$ cat src/rtl/gerador_ajuste.sv
// gerador_ajuste
//   Converts the raw "+" / "-" front-panel buttons into one-cycle acrescer /
//   decrecer strobes for the setpoint counter. Each button passes through a
//   2-FF synchroniser and a debouncer. A small FSM then detects presses and
//   blocks both strobes while the two buttons are held together.
//
//   Optional feature, selected by the macro AUTO_REPEAT_EN:
//     defined   - a held button re-strobes REPEAT_DELAY cycles after the
//                 first strobe, then every REPEAT_PERIOD cycles. repetindo
//                 is high while repeating.
//     undefined - exactly one strobe per press. repetindo is tied 0 and the
//                 repeat timer does not exist.
//
// Ports
//   clk, rst_n           clock and asynchronous active-low reset
//   btn_mais, btn_menos  raw buttons, active-high, asynchronous to clk
//   acrescer, decrecer   registered one-cycle strobes, never high together
//   repetindo            registered auto-repeat indicator
module gerador_ajuste #(
   parameter int DEBOUNCE_CYCLES = 4,
   parameter int REPEAT_DELAY    = 20,
   parameter int REPEAT_PERIOD   = 5,
   parameter int CNT_W           = 16
) (
   input  logic clk,
   input  logic rst_n,
   input  logic btn_mais,
   input  logic btn_menos,
   output logic acrescer,
   output logic decrecer,
   output logic repetindo
);

   typedef enum logic [1:0] {OCIOSO, SEG_MAIS, SEG_MENOS, BLOQUEADO} estado_t;

   // Bit 0 carries the "+" button and bit 1 carries the "-" button.
   logic [1:0]            sync1_q, sync2_q;
   logic [1:0]            deb_q, deb_d;
   logic [1:0][CNT_W-1:0] dcnt_q, dcnt_d;
   estado_t               est_q, est_d;
   logic                  acr_q, acr_d, dec_q, dec_d;
   logic                  m, n;

`ifdef AUTO_REPEAT_EN
   logic [CNT_W-1:0]      tmr_q, tmr_d;
   logic                  rep_q, rep_d;
   logic                  tick;
`endif

   // Debounce. The counter tracks consecutive samples that disagree with the
   // debounced state. Any sample that agrees clears the counter.
   always_comb begin
      deb_d  = deb_q;
      dcnt_d = '0;
      for (int i = 0; i < 2; i++) begin
         if (sync2_q[i] != deb_q[i]) begin
            if (dcnt_q[i] == CNT_W'(DEBOUNCE_CYCLES - 1))
               deb_d[i] = sync2_q[i];
            else
               dcnt_d[i] = dcnt_q[i] + 1'b1;
         end
      end
   end

   assign m = deb_q[0];
   assign n = deb_q[1];

`ifdef AUTO_REPEAT_EN
   // After the first repeat strobe, rep_q switches the timer's target
   // interval from REPEAT_DELAY to REPEAT_PERIOD.
   assign tick = rep_q ? (tmr_q == CNT_W'(REPEAT_PERIOD - 1))
                       : (tmr_q == CNT_W'(REPEAT_DELAY - 1));
`endif

   always_comb begin
      est_d = est_q;
      acr_d = 1'b0;
      dec_d = 1'b0;
`ifdef AUTO_REPEAT_EN
      // Outside the SEG_* states the timer stays at 0, so entering SEG_*
      // always starts a fresh count.
      tmr_d = '0;
      rep_d = 1'b0;
`endif
      case (est_q)
         OCIOSO: begin
            if (m && n)
               est_d = BLOQUEADO;
            else if (m) begin
               acr_d = 1'b1;
               est_d = SEG_MAIS;
            end else if (n) begin
               dec_d = 1'b1;
               est_d = SEG_MENOS;
            end
         end
         SEG_MAIS, SEG_MENOS: begin
            // The release check comes first, so a release that lands on a
            // repeat slot produces no strobe.
            if (!((est_q == SEG_MAIS) ? m : n))
               est_d = OCIOSO;
            else if ((est_q == SEG_MAIS) ? n : m)
               est_d = BLOQUEADO;
`ifdef AUTO_REPEAT_EN
            else begin
               rep_d = rep_q;
               if (tick) begin
                  acr_d = (est_q == SEG_MAIS);
                  dec_d = (est_q == SEG_MENOS);
                  rep_d = 1'b1;
               end else if (tmr_q != '1)
                  tmr_d = tmr_q + 1'b1;  // saturate instead of wrapping
               else
                  tmr_d = tmr_q;
            end
`endif
         end
         BLOQUEADO: begin
            if (!m && !n)
               est_d = OCIOSO;
         end
         default: est_d = OCIOSO;
      endcase
   end

   always_ff @(posedge clk or negedge rst_n) begin
      if (!rst_n) begin
         sync1_q <= '0;
         sync2_q <= '0;
         deb_q   <= '0;
         dcnt_q  <= '0;
         est_q   <= OCIOSO;
         acr_q   <= 1'b0;
         dec_q   <= 1'b0;
`ifdef AUTO_REPEAT_EN
         tmr_q   <= '0;
         rep_q   <= 1'b0;
`endif
      end else begin
         sync1_q <= {btn_menos, btn_mais};
         sync2_q <= sync1_q;
         deb_q   <= deb_d;
         dcnt_q  <= dcnt_d;
         est_q   <= est_d;
         acr_q   <= acr_d;
         dec_q   <= dec_d;
`ifdef AUTO_REPEAT_EN
         tmr_q   <= tmr_d;
         rep_q   <= rep_d;
`endif
      end
   end

   assign acrescer = acr_q;
   assign decrecer = dec_q;
`ifdef AUTO_REPEAT_EN
   assign repetindo = rep_q;
`else
   assign repetindo = 1'b0;
`endif

endmodule

$ cat config.mk
export PLATFORM = ihp-sg13g2
export DESIGN_NAME = gerador_ajuste
export DESIGN_NICKNAME = d
export VERILOG_FILES = /design/src/rtl/gerador_ajuste.sv
export SDC_FILE = /design/constraint.sdc
export NUM_CORES = 1
export LEC_CHECK = 0
export BUFFER_PORTS_ARGS = -buffer_cell sg13g2_buf_1
export CAP_MARGIN = 20
export CORE_MARGIN = 20
export CORE_UTILIZATION = 60
export CTS_BUF_LIST = sg13g2_buf_8
export DETAILED_ROUTE_END_ITERATION = 16
export GPL_TIMING_DRIVEN = 0
export PLACE_DENSITY = 0.9
export SLEW_MARGIN = 20
export SYNTH_ARGS = -nofsm -noshare
export SYNTH_HDL_FRONTEND = slang
export SYNTH_SLANG_ARGS = --single-unit
$ cat constraint.sdc
create_clock -name clk -period 2.8 [get_ports clk]
set_clock_uncertainty 0.05 [all_clocks]
set_input_delay 0.28 -clock clk [delete_from_list [all_inputs] [get_ports clk]]
set_output_delay 0.28 -clock clk [all_outputs]
set_load 0.02 [all_outputs]
==> results of run 1 <==
==> routing by layer <==
| metal | vias up | track usage |
|---|---|---|
| Metal5 | - | 0 |
| Metal2 | 697 | 0.1453 |
| Metal1 | 760 | - |
| Metal4 | 0 | 0.004819 |
| Metal3 | 61 | 0.08616 |
==> kinds of logic after synthesis <==
group           after synthesis  synth area share
flops                        42            0.5792
simple gates                 96            0.2385
xor+xnor                     24           0.09806
buf+inv                      16           0.02962
compound gates               13           0.03728
other cells                   1          0.002043
mux                           3           0.01532
==> placed cells by master, fill, tap and decap left out <==
master / Yosys / layout
a21o_1: 4 / 4
a21oi_1: 6 / 6
and4_1: 2 / 2
buf_1: 5 / 22
buf_4: 1 / 1
buf_8: 0 / 9
dfrbpq_1: 42 / 42
inv_1: 10 / 16
mux2_1: 3 / 3
nand2_1: 9 / 9
nand2b_1: 3 / 3
nand3_1: 8 / 8
nand3b_1: 1 / 1
nand4_1: 7 / 7
nor2_1: 38 / 38
nor2b_1: 1 / 1
nor3_1: 14 / 14
nor4_1: 12 / 12
nor4_2: 1 / 1
o21ai_1: 3 / 3
tielo: 1 / 1
xnor2_1: 20 / 20
xor2_1: 4 / 4
==> worst reg2reg max path, stage delays in order, from the launching register on <==
cell	delay, ns
dfrbpq_1	0.21
nand4_1	0.14
buf_4	0.11
buf_1	0.14
nor4_2	0.28
nand3_1	0.16
mux2_1	0.16
==> state kept, by name, indices dropped and copies added (netlist names) <==
name and count:
dcnt_q 32, deb_q 2, est_q 2, sync1_q 2
sync2_q 2, acrescer 1, decrecer 1
==> worst paths after layout <==
path | from | endpoint
max | dcnt_q[2]$_DFF_PN0_ | dcnt_q[15]$_DFF_PN0_
max in group asynchronous | rst_n | est_q[0]$_DFFE_PN0P_
min in group asynchronous | rst_n | dcnt_q[26]$_DFF_PN0_
max reg2reg | dcnt_q[2]$_DFF_PN0_ | dcnt_q[15]$_DFF_PN0_
min reg2reg | sync1_q[1]$_DFF_PN0_ | sync2_q[1]$_DFF_PN0_
min | btn_mais | sync1_q[0]$_DFF_PN0_
==> area by class of cell <==
| type | count | area [um2] |
|---|---|---|
| Clock inverter | 6 | 32.66 |
| Inverter | 10 | 54.43 |
| Tie cell | 1 | 7.258 |
| Sequential cell | 42 | 2058 |
| Timing Repair Buffer | 17 | 123.4 |
| Clock buffer | 9 | 212.3 |
| Buffer | 6 | 50.80 |
| Fill cell | 224 | 1560 |
| Multi-Input combinational cell | 136 | 1383 |
==> report_power, final <==
part           switching [mW]  internal, mW
clock                   0.155         0.242
combinational           0.121        0.0791
sequential             0.0501         0.912
total                   0.326          1.23
==> results.json, run 1 <==
{
  "cp-start-kind": "flop",
  "maxCapViolations": 0,
  "drt.antenna.violating_nets": 0,
  "hold_buffers": 0,
  "core_area_um2": 5481,
  "syn-cell-area_um2": 3553,
  "syn2layout_area_growth_pct": 10.37,
  "cts-resized-gates": 0,
  "ios": 7,
  "max_stage_delay_ns": 0.28,
  "clk_latency_ns": 0.17,
  "post-cts-setup-buffers": 0,
  "cts_made_buffers": 9,
  "synth_seq_cells": 42,
  "rsz0062_at_grt": "no",
  "syn-num-nets": 199,
  "placed_cell_area_um2": 3676,
  "synth_top_area_cell": "dfrbpq_1",
  "grt.overflow.total": 0,
  "fanout_violations": 0,
  "post-route-period-util": 0.4896,
  "clock-sinks": 42,
  "totalWireLength_um": 5239,
  "worstRegToRegCells": 6,
  "post-place-ws_ns": 1.473,
  "route.metal3.wl_um": 2212,
  "top_layer_used": "Metal4",
  "cp_slowest_cell": "nor4_2",
  "critPathMaxFanout": 8,
  "nets": 227,
  "critPathArrivalTime_ns": 1.37,
  "drive_above_1_share": 0.04846,
  "h-tree-depth": 3,
  "drt_iter0_markers": 80,
  "wl_per_cell_um": 23.08,
  "vias": 1518,
  "hold-path-cell-count": 1,
  "p_per_area_nw_per_um2": 397.9,
  "path_cells": "nand4_1, buf_4, buf_1, nor4_2, nand3_1, mux2_1",
  "clk_path_buf_depth": 2,
  "synth_sequential_area_ratio": 0.5792,
  "fp-row-count": 19,
  "hold_ws_ns": 0.1415,
  "cp.required_ns": 2.80,
  "ys.warnings.count": 1,
  "hold_viol_final": 0,
  "leakagePower_nw": 121.3,
  "placed_cells": 212,
  "antenna_found_initial": 0,
  "crit_cells": 6,
  "diodes": 0,
  "peakVddDrop_mv": 1.933,
  "via_per_inst": 6.687,
  "finalCoreUtilization": 0.7153,
  "final_area_um2": 3921,
  "tns_ns": 0,
  "status": "finished, final reports clean",
  "portBuffers": 5,
  "crit_type": "flop to flop",
  "end_kind": "flop",
  "path_buf_inv": 2,
  "slew_headroom": 0.8570,
  "fin_cells": 227,
  "wl_metal4_um": 309,
  "place_hpwl_um": 3839,
  "grt_pass1_vias": 1556,
  "min_path_type": "primary input to flop",
  "path_clk_slew_ns": 0.03,
  "drc": 0,
  "cts-root-buf": "buf_8",
  "gr-usage-all-layers": 0.05701,
  "gp_congestion": 0.4695,
  "die_height_um": 116.9,
  "worst_pin_slew_ns": 0.3586,
  "first_pass_iters": 4,
  "cts_tree": "built",
  "fp.dieW_um": 116.9,
  "grt_pass1_wl_um": 9014,
  "synth_area_leaders": "dfrbpq_1 58%, xnor2_1 8.2%, nor2_1 7.8%",
  "fin_crit_ns": 1.371,
  "reg2reg_slack_ns": 1.43,
  "total_power_mw": 1.560,
  "die_area_um2": 13680,
  "timing.fmax_ghz": 0.7294,
  "synth_top_area_share": 0.5792,
  "crit_family": "simple AND/OR/NAND/NOR gates",
  "worst_slack_ns": 1.429,
  "syn_avg_cell_area_um2": 18.22,
  "yosysUniqueCellTypes": 22,
  "grt_max_degree": 9,
  "yosys.cell_count.top_type": "dfrbpq_1",
  "start_util": 0.6481,
  "synthFlopType": "dfrbpq_1",
  "synth_common_cells": "42 x dfrbpq_1, 38 x nor2_1, 20 x xnor2_1",
  "synth_cells": 195,
  "setup_viol": 0,
  "wl_metal2_um": 2717,
  "nWellTaps": 0,
  "drv_slew": 0
}
No activity file was read; power rests on OpenSTA's default activity.
==> run 2: changes to the inputs <==
clock period = 1.4 ns   (was 2.8 ns; I/O delays follow)
==> run 2 against run 1 <==
Largest cell class unchanged. Combinational power grew 100%. Sequential cell count is the same. Count of clock-buffer cells in the layout is the same. Final area grew 1.1%. Hold slack is essentially flat. Sequential power grew 100%. Power grew 100%. Worst setup slack lost 1.4 ns. First-iteration DRC count grew 21%.
==> results.json, run 2 (synthesized netlist as in run 1, its figures left out) <==
{
  "combPwrFrac": 0.131,
  "drive_above_1_share": 0.05240,
  "drt.antenna.violating_nets": 0,
  "totalWireLength_um": 5554,
  "timing.fmax_ghz": 0.7569,
  "vias": 1520,
  "post-route-period-util": 0.9437,
  "place_hpwl_um": 3839,
  "power_switching_mw": 0.6654,
  "slew_headroom": 0.8589,
  "hold-path-cell-count": 0,
  "grt.overflow.total": 0,
  "setup_viol": 0,
  "leakagePower_nw": 119.8,
  "diodes": 0,
  "fin_crit_ns": 1.321,
  "n_fill_cell": 218,
  "worst_slack_ns": 0.07887,
  "gr-usage-all-layers": 0.05709,
  "syn2layout_area_growth_pct": 11.59,
  "min_path_type": "flop to flop",
  "cp.required_ns": 1.40,
  "fin_cells": 229,
  "cts_made_buffers": 9,
  "regMostFlops": "dcnt_q",
  "maxCapViolations": 0,
  "ios": 7,
  "holdCritStartpoint": "sync1_q[1]$_DFF_PN0_",
  "first_pass_iters": 4,
  "die_area_um2": 13680,
  "grt_max_degree": 9,
  "largest_reg_flops": 32,
  "peakVddDrop_mv": 2.799,
  "fanout_violations": 0,
  "finalCoreUtilization": 0.7233,
  "hold_viol_final": 0,
  "total_power_mw": 3.135,
  "worstRegToRegCells": 6,
  "die_height_um": 116.9,
  "critPathArrivalTime_ns": 1.32,
  "clk_path_buf_depth": 2,
  "final_common_cell": "dfrbpq_1",
  "sw_frac_of_total": 0.2122,
  "drc": 0,
  "clockPowerShare": 0.253,
  "fp-row-count": 19,
  "post-place-ws_ns": 0.07323,
  "cts-root-buf": "buf_8",
  "path_clk_slew_ns": 0.03,
  "wl_per_cell_um": 24.25,
  "grt_pass1_wl_um": 9028,
  "drt_iter0_markers": 97,
  "cts_tree": "built",
  "cp-start-kind": "flop",
  "clk_latency_ns": 0.17,
  "gp_congestion": 0.4695,
  "start_util": 0.6481,
  "r2r_start": "dcnt_q[2]$_DFF_PN0_",
  "antenna_found_initial": 0,
  "p_per_area_nw_per_um2": 790.9,
  "nWellTaps": 0,
  "p_seq_frac": 0.616,
  "via_per_inst": 6.638,
  "fp.dieW_um": 116.9,
  "portBuffers": 5,
  "h-tree-depth": 3,
  "layout_common_cells": "42 x dfrbpq_1, 38 x nor2_1, 22 x buf_1",
  "placed_cells": 212,
  "drv_slew": 0,
  "hold_ws_ns": 0.1414,
  "core_area_um2": 5481,
  "internal_power_mw": 2.470,
  "nets": 229,
  "critPathMaxFanout": 8,
  "clock-sinks": 42,
  "end_kind": "flop",
  "crit_type": "flop to flop",
  "worst_pin_slew_ns": 0.3537,
  "grt_pass1_vias": 1561,
  "status": "finished, final reports clean",
  "crit_start": "dcnt_q[2]$_DFF_PN0_"
}
## run 2: cell count changes in the layout (fill, tap and decap cells not counted)
cell           change
nor4_2             +1
dlygate4sd3_1      +2
nor4_1             -1
## run 2: layout make-up
class / instances / area, um2 / share of cell area
sequential: 42 / 2058 / 0.5190
multi-input combinational: 136 / 1393 / 0.3515
clock buffer: 9 / 212.3 / 0.05355
timing repair buffer: 19 / 156.0 / 0.03936
inverter: 10 / 54.43 / 0.01373
buffer: 6 / 50.80 / 0.01281
clock inverter: 6 / 32.66 / 0.008238
tie: 1 / 7.258 / 0.001831
## run 2: path summary, 6_finish.rpt
path	to	slack, ns
worst max-delay path	dcnt_q[15]$_DFF_PN0_	0.08
worst min-delay path	sync2_q[1]$_DFF_PN0_	0.14
worst max register to register	dcnt_q[15]$_DFF_PN0_	0.08
worst min register to register	sync2_q[1]$_DFF_PN0_	0.14
max in group asynchronous	est_q[0]$_DFFE_PN0P_	0.39
min in group asynchronous	dcnt_q[26]$_DFF_PN0_	0.34
## run 2: stage by stage
| stage | instance area (um2) | setup TNS [ns] |
|---|---|---|
| after floorplan | 3553 | 0 |
| after global placement | 3589 | -0.2083 |
| after detailed placement | 3676 | 0 |
| after CTS | 3937 | 0 |
| after global routing | 3964 | -0.006478 |
| final | 3964 | 0 |
## run 2: power groups by stage
stage | clock network (mW) | logic (mW) | registers [mW]
6_report | 0.794 | 0.410 | 1.93
3_5_place_dp | 0 | 0.396 | 1.94
4_1_cts | 0.807 | 0.402 | 1.92
3_3_place_gp | 0 | 0.345 | 1.93
5_1_grt | 0.845 | 0.463 | 1.95
2_1_floorplan | 0 | 0.253 | 1.92
## run 2: what timing repair did
| item | in CTS | in global routing |
|---|---|---|
| hold endpoints to repair | 1 | 1 |
| resized for setup | 0 | 1 |
| endpoints found under the setup margin | 0 | 2 |
| hold buffers | 1 | 1 |
| setup buffers | 0 | 0 |
## run 2: worst max-delay path: stages (launching register included)
cell	delay, ns
dfrbpq_1	0.21
nand4_1	0.14
buf_4	0.11
buf_1	0.14
nor4_2	0.24
nand3_1	0.16
mux2_1	0.16
## run 2: metal layers
layer   routed length, um  share of wire  up-vias  GRT usage
Metal4                274          0.049        2   0.004819
Metal3               2260           0.41       55    0.08642
Metal1                  -              -      763          -
Metal5                 11         0.0020        -          0
Metal2               3009           0.54      700     0.1453
